File: config.mk
export PLATFORM = asap7
export DESIGN_NAME = step_decoder_flat
export DESIGN_NICKNAME = d
export VERILOG_FILES = /design/src/rtl/step_decoder_if.sv /design/src/rtl/step_decoder.sv /design/src/flat_wrapper.sv
export SDC_FILE = /design/constraint.sdc
export NUM_CORES = 1
export LEC_CHECK = 0
export BUFFER_PORTS_ARGS = -buffer_cell BUFx2_ASAP7_75t_R
export CAP_MARGIN = 20
export CORE_UTILIZATION = 53
export CORNER = TC
export DETAILED_ROUTE_END_ITERATION = 10
export GPL_TIMING_DRIVEN = 0
export PLACE_DENSITY = 0.88
export SLEW_MARGIN = 30
export SYNTH_ARGS = -nofsm -noshare
export SYNTH_HDL_FRONTEND = slang
export SYNTH_SLANG_ARGS = --single-unit
File: constraint.sdc
# times in ps, capacitances in fF
create_clock -name clk -period 480 [get_ports clk]
set_clock_uncertainty 10 [all_clocks]
set_input_delay 72 -clock clk [delete_from_list [all_inputs] [get_ports clk]]
set_output_delay 72 -clock clk [all_outputs]
set_load 2 [all_outputs]
File: src/rtl/step_decoder_if.sv
// Step/dir decoder bus: step/dir pins and host controls in, position and speed readback out.
interface step_decoder_if #(
    parameter int POS_W = 32,
    parameter int PER_W = 24
);
    logic                    step_in;
    logic                    dir_in;
    logic                    set_pos;
    logic signed [POS_W-1:0] pos_val;
    logic [PER_W-1:0]        timeout_val;
    logic                    clear_err;
    logic signed [POS_W-1:0] pos;
    logic [PER_W-1:0]        period;
    logic                    period_valid;
    logic                    dir;
    logic                    step_seen;
    logic                    moving;
    logic                    err_setup;

    modport master (
        output step_in, dir_in, set_pos, pos_val, timeout_val, clear_err,
        input  pos, period, period_valid, dir, step_seen, moving, err_setup
    );

    modport slave (
        input  step_in, dir_in, set_pos, pos_val, timeout_val, clear_err,
        output pos, period, period_valid, dir, step_seen, moving, err_setup
    );
endinterface

File: src/rtl/step_decoder.sv
// Step/dir input decoder: synchronizes step/dir, counts position, measures step period, detects timeout.
// Optional dir-setup violation checker enabled by defining STEP_DECODER_SETUP_CHECK_EN.
module step_decoder #(
    parameter int POS_W       = 32,
    parameter int PER_W       = 24,
    parameter int SYNC_STAGES = 2,
    parameter int DIR_SETUP   = 4
) (
    input logic           clk,
    input logic           reset,
    step_decoder_if.slave bus
);
    typedef enum logic [1:0] {IDLE, FIRST, RUN} state_t;

    localparam logic [PER_W-1:0] CNT_MAX = '1;

    function automatic logic [PER_W-1:0] sat_inc(input logic [PER_W-1:0] v);
        return (v == CNT_MAX) ? v : v + PER_W'(1);
    endfunction

    logic [SYNC_STAGES-1:0]  step_sync;
    logic [SYNC_STAGES-1:0]  dir_sync;
    logic [SYNC_STAGES-1:0]  fill;
    logic                    prev;
    logic                    sync_step;
    logic                    sync_dir;
    logic                    step_edge;
    logic                    timeout_hit;
    state_t                  state;
    logic signed [POS_W-1:0] pos;
    logic [PER_W-1:0]        cnt;
    logic [PER_W-1:0]        period;
    logic                    period_valid;
    logic                    dir;
    logic                    step_seen;
    logic                    moving;
    logic                    err_setup;

    assign sync_step   = step_sync[SYNC_STAGES-1];
    assign sync_dir    = dir_sync[SYNC_STAGES-1];
    assign step_edge   = sync_step & ~prev;
    assign timeout_hit = (bus.timeout_val != '0) && (cnt >= bus.timeout_val);

    // Synchronizer stage; prev is held high until the chain has refilled after reset,
    // so a step_in that is already high needs a fresh rising edge to count.
    always_ff @(posedge clk) begin
        if (reset) begin
            step_sync <= '0;
            dir_sync  <= '0;
            fill      <= '0;
            prev      <= 1'b0;
        end else begin
            step_sync <= {step_sync[SYNC_STAGES-2:0], bus.step_in};
            dir_sync  <= {dir_sync[SYNC_STAGES-2:0], bus.dir_in};
            fill      <= {fill[SYNC_STAGES-2:0], 1'b1};
            prev      <= fill[SYNC_STAGES-1] ? sync_step : 1'b1;
        end
    end

    // Decode stage: position, gap counter and motion state machine
    always_ff @(posedge clk) begin
        if (reset) begin
            state        <= IDLE;
            pos          <= '0;
            cnt          <= '0;
            period       <= '0;
            period_valid <= 1'b0;
            dir          <= 1'b0;
            step_seen    <= 1'b0;
            moving       <= 1'b0;
        end else begin
            step_seen <= step_edge;
            cnt       <= step_edge ? PER_W'(1) : sat_inc(cnt);

            if (bus.set_pos)
                pos <= bus.pos_val;
            else if (step_edge)
                pos <= sync_dir ? pos - POS_W'(1) : pos + POS_W'(1);

            if (step_edge) begin
                dir <= sync_dir;
                unique case (state)
                    IDLE: begin
                        state  <= FIRST;
                        moving <= 1'b1;
                    end
                    FIRST: begin
                        if (sync_dir == dir) begin
                            state        <= RUN;
                            period       <= cnt;
                            period_valid <= 1'b1;
                        end
                    end
                    RUN: begin
                        if (sync_dir == dir) begin
                            period <= cnt;
                        end else begin
                            state        <= FIRST;
                            period_valid <= 1'b0;
                        end
                    end
                    default: begin
                        state  <= IDLE;
                        moving <= 1'b0;
                    end
                endcase
            end else if (state != IDLE && timeout_hit) begin
                state        <= IDLE;
                moving       <= 1'b0;
                period_valid <= 1'b0;
            end
        end
    end

`ifdef STEP_DECODER_SETUP_CHECK_EN
    localparam int DSU_W = $clog2(DIR_SETUP + 1);
    localparam logic [DSU_W-1:0] DSU_MAX = DSU_W'(DIR_SETUP);

    logic [DSU_W-1:0] dsu_cnt;
    logic             dir_prev;
    logic             dir_armed;
    logic             dir_change;

    // A dir change seen while the synchronizer refills is not a real transition.
    assign dir_change = dir_armed & (sync_dir != dir_prev);

    always_ff @(posedge clk) begin
        if (reset) begin
            dsu_cnt   <= DSU_MAX;
            dir_prev  <= 1'b0;
            dir_armed <= 1'b0;
            err_setup <= 1'b0;
        end else begin
            dir_prev  <= sync_dir;
            dir_armed <= fill[SYNC_STAGES-1];
            if (dir_change)
                dsu_cnt <= DSU_W'(1);
            else if (dsu_cnt < DSU_MAX)
                dsu_cnt <= dsu_cnt + DSU_W'(1);
            if (step_edge && (dir_change || dsu_cnt < DSU_MAX))
                err_setup <= 1'b1;
            else if (bus.clear_err)
                err_setup <= 1'b0;
        end
    end
`else
    logic unused_clear_err;
    assign unused_clear_err = bus.clear_err;
    assign err_setup        = 1'b0;
`endif

    assign bus.pos          = pos;
    assign bus.period       = period;
    assign bus.period_valid = period_valid;
    assign bus.dir          = dir;
    assign bus.step_seen    = step_seen;
    assign bus.moving       = moving;
    assign bus.err_setup    = err_setup;
endmodule

File: src/flat_wrapper.sv
// flat-port wrapper written by rule: the top's interface ports become plain ports
module step_decoder_flat 
#(
    parameter int POS_W       = 32,
    parameter int PER_W       = 24,
    parameter int SYNC_STAGES = 2,
    parameter int DIR_SETUP   = 4
)
  (clk, reset, bus_step_in, bus_dir_in, bus_set_pos, bus_pos_val, bus_timeout_val, bus_clear_err, bus_pos, bus_period, bus_period_valid, bus_dir, bus_step_seen, bus_moving, bus_err_setup);
  step_decoder_if #(.POS_W(POS_W), .PER_W(PER_W)) bus_i ();
  input logic clk;
  input logic reset;
  input wire logic [$bits(bus_i.step_in)-1:0] bus_step_in;
  input wire logic [$bits(bus_i.dir_in)-1:0] bus_dir_in;
  input wire logic [$bits(bus_i.set_pos)-1:0] bus_set_pos;
  input wire logic [$bits(bus_i.pos_val)-1:0] bus_pos_val;
  input wire logic [$bits(bus_i.timeout_val)-1:0] bus_timeout_val;
  input wire logic [$bits(bus_i.clear_err)-1:0] bus_clear_err;
  output wire logic [$bits(bus_i.pos)-1:0] bus_pos;
  output wire logic [$bits(bus_i.period)-1:0] bus_period;
  output wire logic [$bits(bus_i.period_valid)-1:0] bus_period_valid;
  output wire logic [$bits(bus_i.dir)-1:0] bus_dir;
  output wire logic [$bits(bus_i.step_seen)-1:0] bus_step_seen;
  output wire logic [$bits(bus_i.moving)-1:0] bus_moving;
  output wire logic [$bits(bus_i.err_setup)-1:0] bus_err_setup;
  assign bus_i.step_in = bus_step_in;
  assign bus_i.dir_in = bus_dir_in;
  assign bus_i.set_pos = bus_set_pos;
  assign bus_i.pos_val = bus_pos_val;
  assign bus_i.timeout_val = bus_timeout_val;
  assign bus_i.clear_err = bus_clear_err;
  assign bus_pos = bus_i.pos;
  assign bus_period = bus_i.period;
  assign bus_period_valid = bus_i.period_valid;
  assign bus_dir = bus_i.dir;
  assign bus_step_seen = bus_i.step_seen;
  assign bus_moving = bus_i.moving;
  assign bus_err_setup = bus_i.err_setup;
  step_decoder #(.POS_W(POS_W), .PER_W(PER_W), .SYNC_STAGES(SYNC_STAGES), .DIR_SETUP(DIR_SETUP)) u_core (.clk(clk), .reset(reset), .bus(bus_i));
endmodule
# ---- After elaboration in Yosys (flattened, before gate mapping)
# Index checks and enable logic that the tools add are counted.
dict set report totals {
  reg_bits 93
  in_bits 62
  out_inout_bits 61
}
dict set report op_classes {
  n_addsub 3
  magnitude_cmp 1
  eq_ne 9
  n_mux 19
  bitwise 2
  n_reduce_logical 13
}
# cell count
set ops {}
lappend ops {{32-bit 2-to-1 mux} 3}
lappend ops {{32-bit by 2-bit adder with 32-bit output, second input constant} 1}
lappend ops {{32-bit by 2-bit subtractor with 32-bit output, second input constant} 1}
lappend ops {{24-bit by 1-bit adder with 24-bit output, second input constant} 1}
lappend ops {{24-bit equality test, second input constant} 1}
lappend ops {{24-bit >= comparator} 1}
lappend ops {{24-bit nonzero test} 1}
lappend ops {{1-bit 2-to-1 mux} 9}
lappend ops {{3-bit != test, second input constant} 3}
lappend ops {{2-bit 2-to-1 mux} 4}
lappend ops {{2-bit one-hot mux with 3 select lines} 1}
lappend ops {{3-bit AND reduction} 2}
lappend ops {{2-bit nonzero test} 3}
lappend ops {{1-bit one-hot mux with 2 select lines} 2}
lappend ops {{4-bit AND reduction} 1}
lappend ops {{2-bit OR reduction} 2}
lappend ops {{2-bit by 1-bit equality test with 1-bit output, second input constant} 1}
lappend ops {{2-bit equality test, second input constant} 1}
lappend ops {{1-bit logical AND} 2}
lappend ops {{2-bit zero test} 1}
lappend ops {{2-bit by 1-bit != test with 1-bit output, second input constant} 1}
lappend ops {{2-bit != test, second input constant} 1}
lappend ops {{2-bit AND reduction} 1}
lappend ops {{1-bit AND} 1}
lappend ops {{2 further kinds} 2}

# ---- Longest topological paths before layout
# Gate-level depths: netlist of the first run.
dict set report logic_depth {
  depth_word 5
  depth_mapped 14
  depth_no_buf 10
}

# ---- Worst setup path after synthesis of the first run
# No wires, ideal clock.
dict set report synth_path {
  path_type {reg-to-reg}
  start {reg u_core.dir_sync[1]}
  end {reg u_core.pos[22] (netlist: u_core.bus.pos[22])}
  arrival_time_ps 501.6
  required_time_ps 449.3
  slack_ps -52.3
  stages_incl_launch_ff 15
  path_buffers 4
  path_cell_list {DFFHQNx1 > INVx1 > BUFx2 > BUFx2 > BUFx2 > FAx1 > OR3x1 > OA31x2 > OR5x1 > AO221x1 > BUFx3 > OA21x2 > XNOR2x1 > OA211x2 > NOR2x1}
}
dict set report synth_via {
  elab_chain_len 3
}
# element line
set synth_rtl {}
lappend synth_rtl {{start, declared} step_decoder.sv:22} ;# logic [SYNC_STAGES-1:0] dir_sync;
lappend synth_rtl {{start signal, assigned} step_decoder.sv:54} ;# dir_sync <= {dir_sync[SYNC_STAGES-2:0], bus.dir_in};
lappend synth_rtl {{32-bit 2-to-1 mux} step_decoder.sv:78} ;# pos <= sync_dir ? pos - POS_W'(1) : pos + POS_W'(1);
lappend synth_rtl {{32-bit 2-to-1 mux} step_decoder.sv:77} ;# else if (step_edge)
lappend synth_rtl {{32-bit 2-to-1 mux} step_decoder.sv:75} ;# if (bus.set_pos)
lappend synth_rtl {{end signal, assigned} step_decoder.sv:76} ;# pos <= bus.pos_val;
lappend synth_rtl {{end signal, assigned} step_decoder.sv:78}
lappend synth_rtl {{end, declared} step_decoder.sv:30} ;# logic signed [POS_W-1:0] pos;
# No other way between the ends. The select of a mux whose other input is x is not followed.
# A chain may end at the register's enable or synchronous reset.

# ---- Worst setup path in the final report of the first run
dict set report layout_path {
  start {reg u_core.dir_sync[1]}
  end {reg u_core.pos[30] (netlist: u_core.bus.pos[30])}
}
# The elaborated chain is that of the path after synthesis.

==> flow_metrics.env, run 1 <==
export IMPL_yosysMostFrequentCell="DFFHQNx1"
export IMPL_wl_per_cell_um=2.26
export IMPL_first_pass_iters=4
export IMPL_root_buffer="BUFx4"
export IMPL_critical_path_depth=12
export IMPL_relSlewSlack_pct=74.2
export IMPL_rsz0062_at_grt="no"
export IMPL_hold_violations=0
export IMPL_clkTransAtPathRegs_ps=30
export IMPL_path_buf_inv=3
export IMPL_place_detailed_hpwl_um=1860
export IMPL_worst_pin_slew_ps=82.4
export IMPL_cts_max_path_buffers=2
export IMPL_ys_warn_count=1
export IMPL_diodes=0
export IMPL_start_util_pct=53.9
export IMPL_async_flop_share_pct=0
export IMPL_ant_nets=0
export IMPL_critPathMaxStageDelay_ps=66
export IMPL_crit_fanout=28
export IMPL_finalCriticalPeriod_ps=447
export IMPL_crit_slowest_cell="DFFHQNx1"
export IMPL_hp_start="bus_step_in"
export IMPL_synth_top_area_share_pct=27.4
export IMPL_syn_area_per_cell_um2=0.118
export IMPL_cap_violations=0
export IMPL_ys_ff_latch=93
export IMPL_rr_endpoint="u_core.bus.pos[30]"
export IMPL_drive_gt1_share_pct=44.8
export IMPL_status="completed"
export IMPL_die_x_um=15.7
export IMPL_vias_per_cell=7.80
export IMPL_insertion_delay_ps=69
export IMPL_cp_end_kind="flip-flop"
export IMPL_p_leak_uw=0.106
export IMPL_area_growth_syn_to_layout_pct=14.0
export IMPL_cts_tree="built"
export IMPL_synth_area_leader_cell="DFFHQNx1"
export IMPL_powerDensity_nw_per_um2=4500
export IMPL_syn_nets=900
export IMPL_setup_viol=0
export IMPL_ys_seq_area_share_pct=27.4
export IMPL_crit_required_ps=537
export IMPL_reg2reg_slack_ps=33
export IMPL_synth_ff_type="DFFHQNx1"
export IMPL_gp_congestion=0.643
export IMPL_fin_nets=1031
export IMPL_hold_buffers=0
export IMPL_core_um2=184
export IMPL_grt_max_degree=20
export IMPL_r2r_cells=12
export IMPL_synth_distinct_cells=45
export IMPL_io_pins=123
export IMPL_die_height_um=15.7
export IMPL_syn_area_um2=99.1
export IMPL_critical_path_top_delay_family="simple AND/OR/NAND/NOR gates"
export IMPL_overflow=0
export IMPL_grt_pass1_wl_um=3720
export IMPL_fmax_mhz=2240
export IMPL_ir_drop_mv=1.92
export IMPL_post_place_ws_ps=-49.7
export IMPL_fin_ws_ps=33.3
export IMPL_drt_initial_drc_count=245
export IMPL_synth_cells=837
export IMPL_std_cell_rows=50
export IMPL_synth_common_cells="DFFHQNx1, INVx1, BUFx2"
export IMPL_critPathLaunchType="flip-flop"
export IMPL_fin_util_pct=61.5
export IMPL_holdPathStages=2
export IMPL_min_to="u_core.step_sync[0]"
export IMPL_reg2reg_from="u_core.dir_sync[1]"
export IMPL_clock_sinks=93
export IMPL_hold_path_class="primary input to flip-flop"
export IMPL_crit_type="flip-flop to flip-flop"
export IMPL_drt_total_wl_um=2420
export IMPL_h_tree_depth=3
export IMPL_min_period_over_period_pct=93.1
export IMPL_via_count=8373
export IMPL_drc=0
export IMPL_grt_usage_pct=11.8
export IMPL_synth_area_leaders="DFFHQNx1, XNOR2x2, NAND2x1, OA211x2, BUFx2"
export IMPL_final_max_slew_viol_count=0
export IMPL_port_buffers=119
export IMPL_numCtsBuffers=9
export IMPL_grt_pass1_vias=7595
export IMPL_die_area_um2=246
export IMPL_cp_cell_sequence="INVx3 > BUFx6f > FAx1 > OR3x1 > OA31x2 > OR5x1 > AO221x1 > BUFx3 > OR4x1 > OA21x2 > XNOR2x1 > AO21x2"
export IMPL_worstPathArrival_ps=504
[worst register-to-register path: stages, from the launching register on]
cell	delay, ps
DFFHQNx1	66
INVx3	15
BUFx6f	33
FAx1	38
OR3x1	38
OA31x2	29
OR5x1	51
AO221x1	33
BUFx3	26
OR4x1	40
OA21x2	21
XNOR2x1	21
AO21x2	25
[sequential cells by signal (all words and copies together) (netlist names)]
register,count
u_core.dir_sync,2
u_core.state,2
u_core.bus.period,24
u_core.bus.dir,1
u_core.bus.period_valid,1
u_core.fill,2
u_core.bus.step_seen,1
u_core.bus.moving,1
u_core.prev,1
u_core.bus.pos,32
u_core.step_sync,2
u_core.cnt,24
[cells by family after synthesis]
logic type,share of synthesized area (%)
flip-flops,27.4
AO/OA/AOI/OAI,20.8
buffers and inverters,9.60
adder cells (fa/ha/maj),0.603
other,0.0442
AND/OR/NAND/NOR,31.7
XOR/XNOR,9.79
[metal layers]
metal / GRT usage [%] / vias up / routed length, µm / share of wire, %
M7: 0 / - / 0 / 0
M6: 0 / 0 / 0 / 0
M5: 2.88 / 0 / 86 / 3.6
M4: 4.20 / 106 / 348 / 14
M3: 24.6 / 723 / 1190 / 49
M2: 25.2 / 4371 / 791 / 33
M1: - / 3173 / - / -
[worst max-delay path by stage]
| stage | startpoint | to | slack [ps] |
|---|---|---|---|
| detailed placement | u_core.dir_sync[1] | u_core.bus.pos[18] | -50 |
| finish | u_core.dir_sync[1] | u_core.bus.pos[30] | 33 |
| floorplan | u_core.dir_sync[1] | u_core.bus.pos[22] | 0.8 |
| CTS | u_core.dir_sync[1] | u_core.bus.pos[30] | 9 |
| global route | u_core.dir_sync[1] | u_core.bus.pos[22] | 23 |
| global placement | u_core.dir_sync[1] | u_core.bus.pos[22] | -42 |
[cells in the final DEF (no fill, tap or decap), drive strengths merged, types with 37 or more instances in the layout]
master,count
NAND2,63
XNOR2,48
INV,93
DFFHQN,93
AND3,37
AND2,51
OR3,47
BUF,203
OA211,42
AO21,47
[final cells by class]
class                   count  area, µm²
clock buffers              10       1.04
clock inverters             6       1.06
multi-input cells         581       62.4
tie cells                   1     0.0437
inverters                  89       3.94
plain buffers              71       5.53
well taps                 100       2.92
repair buffers            122       8.94
fillers                   982       70.7
flip-flops and latches     93       27.1
[power breakdown]
part           internal, µW  switching [µW]  total (µW)  leakage (µW)
clock network          46.4            91.2         138       0.00202
registers               236            6.35         242        0.0207
logic                  62.5            66.3         129        0.0831
[timing repair]
action,CTS,global route
pin swaps,1,1
setup endpoints to repair,10,3
setup buffers,3,0
resized for setup,1,0
[per-stage QoR]
step / instances / power, µW / cell area [µm²] / TNS (ps) / hold slack [ps]
2_1_floorplan: 837 / 349 / 99.3 / 0 / 38.9
5_1_grt: 1073 / 519 / 113 / 0 / 2.84
3_5_place_dp: 1056 / 379 / 111 / -239 / 39.2
3_3_place_gp: 1056 / 378 / 111 / -184 / 39.2
4_1_cts: 1074 / 508 / 113 / 0 / 6.37
6_report: 1073 / 509 / 113 / 0 / 8.07
(Power assumes the default switching activity.)
==> run 2: changes to the inputs <==
--- a/config.mk
+++ b/config.mk
@@ -7,11 +7,12 @@
 export LEC_CHECK = 0
 export BUFFER_PORTS_ARGS = -buffer_cell BUFx2_ASAP7_75t_R
 export CAP_MARGIN = 20
-export CORE_UTILIZATION = 53
+export CORE_UTILIZATION = 63
 export CORNER = TC
 export DETAILED_ROUTE_END_ITERATION = 10
 export GPL_TIMING_DRIVEN = 0
-export PLACE_DENSITY = 0.88
+export PLACE_DENSITY = 0.95
+export SETUP_SLACK_MARGIN = 5.0
 export SLEW_MARGIN = 30
 export SYNTH_ARGS = -nofsm -noshare
 export SYNTH_HDL_FRONTEND = slang
==> constraint.sdc (replaced) <==
# times in ps, capacitances in fF
create_clock -name clk -period 572 [get_ports clk]
set_clock_uncertainty 10 [all_clocks]
set_input_delay 85.8 -clock clk [delete_from_list [all_inputs] [get_ports clk]]
set_output_delay 85.8 -clock clk [all_outputs]
set_load 2 [all_outputs]
==> flow_metrics.env, run 2 (synthesis gave the netlist of run 1 again) <==
export IMPL_p_switching_uw=137
export IMPL_crit_fanout=19
export IMPL_status="completed"
export IMPL_grt_pass1_vias=7653
export IMPL_wl_m3_um=1210
export IMPL_final_cell_mix="BUFx2, DFFHQNx1, INVx1"
export IMPL_insertion_delay_ps=70
export IMPL_clock_sinks=93
export IMPL_gp_congestion=0.592
export IMPL_via_count=8490
export IMPL_area_growth_syn_to_layout_pct=13.5
export IMPL_p_leak_uw=0.106
export IMPL_pwr_share_clk_pct=27.0
export IMPL_fin_cells=1065
export IMPL_numCtsBuffers=9
export IMPL_worst_hold_slack_ps=22.3
export IMPL_h_tree_depth=3
export IMPL_port_buffers=119
export IMPL_route_m4_wl_um=372
export IMPL_powerDensity_nw_per_um2=3800
export IMPL_first_pass_iters=4
export IMPL_p_seq_share_pct=47.6
export IMPL_critPathLaunchType="flip-flop"
export IMPL_cts_tree="built"
export IMPL_post_place_ws_ps=-30.3
export IMPL_layout_commonest_cell="BUFx2"
export IMPL_clkTransAtPathRegs_ps=29
export IMPL_grt_usage_pct=13.7
export IMPL_ant_nets=0
export IMPL_drt_initial_drc_count=284
export IMPL_drt_total_wl_um=2430
export IMPL_hold_path_class="primary input to flip-flop"
export IMPL_fin_nets=1031
export IMPL_place_detailed_hpwl_um=1830
export IMPL_wl_per_cell_um=2.28
export IMPL_largest_reg_flops=32
export IMPL_min_period_over_period_pct=95.0
export IMPL_wl_m2_um=763
export IMPL_overflow=0
export IMPL_drive_gt1_share_pct=44.8
export IMPL_io_pins=123
export IMPL_fin_ws_ps=28.4
export IMPL_fmax_mhz=1840
export IMPL_final_max_slew_viol_count=0
export IMPL_hold_buffers=0
export IMPL_die_height_um=14.5
export IMPL_std_cell_rows=46
export IMPL_die_area_um2=211
export IMPL_power_internal_uw=289
export IMPL_root_buffer="BUFx4"
export IMPL_ir_drop_mv=1.55
export IMPL_finalCriticalPeriod_ps=544
export IMPL_cts_max_path_buffers=2
export IMPL_largest_register="u_core.bus.pos"
export IMPL_grt_max_degree=18
export IMPL_worstPathArrival_ps=600
export IMPL_combPwrFrac_pct=25.3
export IMPL_cap_violations=0
export IMPL_relSlewSlack_pct=74.3
export IMPL_rsz0062_at_grt="no"
export IMPL_die_x_um=14.5
export IMPL_core_um2=155
export IMPL_diodes=0
export IMPL_largestRegisters="u_core.bus.pos (32), u_core.bus.period (24), u_core.cnt (24)"
export IMPL_setup_viol=0
export IMPL_vias_per_cell=7.97
export IMPL_worst_pin_slew_ps=82.3
export IMPL_switching_share_pct=32.2
export IMPL_num_fill_cells=818
export IMPL_start_util_pct=63.9
export IMPL_dp_cells=1048
export IMPL_crit_required_ps=628
export IMPL_crit_type="flip-flop to flip-flop"
export IMPL_hold_violations=0
export IMPL_drc=0
export IMPL_cp_end_kind="flip-flop"
export IMPL_grt_pass1_wl_um=3720
==> run 2: cell types whose count changed in the layout (fill, tap and decap cells not counted) <==
cell,previous run,this run
INVx5,1,2
INVx3,3,1
INVx2,1,2
BUFx6f,3,2
INVx6,0,1
BUFx2,180,181
CKINVDCx6p67,1,0
==> run 2: path summary, 6_finish.rpt <==
| check | startpoint | to | slack [ps] | depth (start not counted) |
|---|---|---|---|---|
| worst max-delay path | u_core.dir_sync[1] | u_core.bus.pos[30] | 28 | 13 |
| worst max register to register | u_core.dir_sync[1] | u_core.bus.pos[30] | 28 | 13 |
| worst min register to register | u_core.fill[0] | u_core.fill[1] | 37 | 1 |
| worst min-delay path | bus_dir_in | u_core.dir_sync[0] | 22 | 2 |
==> run 2: metal layers <==
metal / share of wire [%] / GRT usage [%]
M7: 0 / 0
M6: 0 / 0
M5: 3.6 / 4.37
M4: 15 / 4.36
M3: 50 / 28.4
M2: 31 / 29.4
==> run 2: critical path: stages (launching register included) <==
cell,delay (ps)
DFFHQNx1,67
INVx2,30
BUFx2,57
BUFx3,46
FAx1,40
OR3x1,40
OA31x2,29
OR5x1,51
AO221x1,35
BUFx3,27
OR4x1,39
OA21x2,21
XNOR2x1,20
AO21x2,24
==> run 2: area by class of cell <==
cell class / instances / area, µm² / area share [%]
tap: 92 / 2.68 / 2.39
buffer: 72 / 5.54 / 4.93
multi-input combinational: 581 / 62.4 / 55.5
inverter: 89 / 3.92 / 3.49
timing repair buffer: 121 / 8.85 / 7.87
clock buffer: 10 / 1.04 / 0.921
clock inverter: 6 / 0.860 / 0.765
sequential: 93 / 27.1 / 24.1
tie: 1 / 0.0437 / 0.0389
==> run 2: power groups by stage <==
stage	combinational (µW)	sequential [µW]	clock, µW
floorplan	82.2	211	0
global placement	105	211	0
detailed placement	106	211	0
CTS	107	203	115
global route	112	204	122
finish	108	203	115
==> run 2: per-stage QoR <==
step,instance area (µm²),utilization (%),total power (µW),setup TNS [ps]
CTS,112,72.6,425,0
global placement,110,71.3,317,-82.6
global route,112,72.6,437,0
detailed placement,110,71.3,318,-94.1
finish,112,72.6,427,0
floorplan,99.1,-,293,0
==> run 2: timing repair <==
action	CTS	global route
setup endpoints to repair	5	4
setup buffers	1	1
gates resized for setup	2	0
pin swaps	1	0
endpoints found under the hold margin	0	0
==> run 3: changes to the inputs <==
--- a/config.mk
+++ b/config.mk
@@ -7,8 +7,9 @@
 export LEC_CHECK = 0
 export BUFFER_PORTS_ARGS = -buffer_cell BUFx2_ASAP7_75t_R
 export CAP_MARGIN = 20
-export CORE_UTILIZATION = 63
+export CORE_UTILIZATION = 64
 export CORNER = TC
+export CTS_BUF_LIST = BUFx4_ASAP7_75t_R BUFx8_ASAP7_75t_R
 export DETAILED_ROUTE_END_ITERATION = 10
 export GPL_TIMING_DRIVEN = 0
 export PLACE_DENSITY = 0.95
==> flow_metrics.env, run 3 (synthesis gave the netlist of run 1 again) <==
export IMPL_crit_fanout=19
export IMPL_min_period_over_period_pct=96.2
export IMPL_root_buffer="BUFx4"
export IMPL_rsz0062_at_grt="no"
export IMPL_status="completed"
export IMPL_worst_pin_slew_ps=92.8
export IMPL_hold_violations=0
export IMPL_drt_total_wl_um=2400
export IMPL_via_count=8513
export IMPL_drive_gt1_share_pct=44.9
export IMPL_wl_per_cell_um=2.26
export IMPL_reg2reg_slack_ps=21
export IMPL_drc=0
export IMPL_port_buffers=119
export IMPL_worstPathArrival_ps=606
export IMPL_grt_max_degree=16
export IMPL_largest_reg_flops=32
export IMPL_drt_initial_drc_count=240
export IMPL_place_detailed_hpwl_um=1810
export IMPL_clock_sinks=93
export IMPL_die_height_um=14.4
export IMPL_grt_pass1_wl_um=3690
export IMPL_hold_path_class="primary input to flip-flop"
export IMPL_largestRegisters="u_core.bus.pos (32), u_core.bus.period (24), u_core.cnt (24)"
export IMPL_die_area_um2=209
export IMPL_final_cell_mix="BUFx2, DFFHQNx1, INVx1"
export IMPL_diodes=0
export IMPL_reg2reg_from="u_core.dir_sync[1]"
export IMPL_area_growth_syn_to_layout_pct=13.6
export IMPL_insertion_delay_ps=68
export IMPL_numCtsBuffers=9
export IMPL_cts_tree="built"
export IMPL_cp_end_kind="flip-flop"
export IMPL_final_setup_tns_ps=0
export IMPL_largest_register="u_core.bus.pos"
export IMPL_crit_required_ps=627
export IMPL_grt_pass1_vias=7514
export IMPL_gp_congestion=0.605
export IMPL_seq_area_um2=27.1
export IMPL_hold_buffers=0
export IMPL_relSlewSlack_pct=71.0
export IMPL_critPathLaunchType="flip-flop"
export IMPL_powerDensity_nw_per_um2=3800
export IMPL_vias_per_cell=8.00
export IMPL_setup_worst_path_end="u_core.bus.pos[30]"
export IMPL_cap_violations=0
export IMPL_grt_usage_pct=13.7
export IMPL_p_leak_uw=0.106
export IMPL_rr_endpoint="u_core.bus.pos[30]"
export IMPL_fin_nets=1032
export IMPL_startpoint="u_core.dir_sync[1]"
export IMPL_std_cell_rows=45
export IMPL_num_fill_cells=720
export IMPL_die_x_um=14.4
export IMPL_io_pins=123
export IMPL_setup_viol=0
export IMPL_placed_area_um2=110
export IMPL_final_max_slew_viol_count=0
export IMPL_clkTransAtPathRegs_ps=27
export IMPL_cts_max_path_buffers=2
export IMPL_core_um2=150
export IMPL_ir_drop_mv=1.35
export IMPL_design_area_um2=113
export IMPL_r2r_cells=13
export IMPL_ant_nets=0
export IMPL_first_pass_iters=4
export IMPL_h_tree_depth=3
export IMPL_overflow=0
export IMPL_layout_commonest_cell="BUFx2"
export IMPL_fmax_mhz=1820
export IMPL_crit_type="flip-flop to flip-flop"
export IMPL_multiInputGateArea_um2=62.4
export IMPL_start_util_pct=65.9
export IMPL_finalCriticalPeriod_ps=551
==> run 3: how the worst min path moves through the flow <==
stage	start	endpoint	slack, ps	depth (start not counted)
floorplan	u_core.dir_sync[0]	u_core.dir_sync[1]	39	1
global placement	u_core.step_sync[0]	u_core.step_sync[1]	39	1
detailed placement	u_core.step_sync[0]	u_core.step_sync[1]	39	1
CTS	bus_step_in	u_core.step_sync[0]	23	2
global route	bus_step_in	u_core.step_sync[0]	20	2
finish	bus_step_in	u_core.step_sync[0]	24	2
==> run 3: report_power, final <==
group / switching (µW) / internal (µW) / total, µW
combinational: 55.4 / 52.5 / 108
clock: 69.3 / 46.9 / 116
sequential: 5.14 / 198 / 203
==> run 3: final cells by class <==
cell class / instances / area share (%)
Buffer: 72 / 4.92
Clock buffer: 12 / 1.22
Clock inverter: 4 / 0.505
Inverter: 89 / 3.49
Multi-Input combinational cell: 581 / 55.4
Sequential cell: 93 / 24.1
Tap cell: 90 / 2.33
Tie cell: 1 / 0.0389
Timing Repair Buffer: 122 / 7.94
==> run 3: worst max-delay path: stages, from the launching register on <==
cell and delay (ps):
DFFHQNx1 70, INVx2 32, BUFx2 57, BUFx3 46, FAx1 39, OR3x1 39
OA31x2 28, OR5x1 51, AO221x1 33, BUFx3 26, OR4x1 39, OA21x2 21
XNOR2x1 20, AO21x2 24
==> run 3: through the flow <==
stage                     utilization [%]  cells  worst slack (ps)  power, µW  hold slack (ps)
after floorplan                         -    837              39.7        293             38.9
after global placement               73.4   1046             -27.2        316             38.9
after detailed placement             73.4   1046             -27.9        317             39.4
after CTS                            74.9   1064              11.2        426             22.8
after global routing                 74.9   1064              15.4        436             19.6
final                                74.9   1064              21.5        427             23.8
==> run 3: routing by layer <==
layer	share of wire, %	routed length (µm)	GRT usage, %	vias to the layer above
M1	-	-	-	3176
M2	31	752	29.5	4357
M4	15	368	3.79	137
M3	49	1170	28.4	843
M6	0	0	0	0
M7	0	0	0	-
M5	4.5	107	4.66	0
==> run 3: timing repair <==
item / in CTS / in global routing
setup buffers: 2 / 1
pin swaps: 1 / 0
endpoints found under the hold margin: 0 / 0
resized for setup: 2 / 0
endpoints found under the setup margin: 4 / 4
gates cloned: 0 / 0
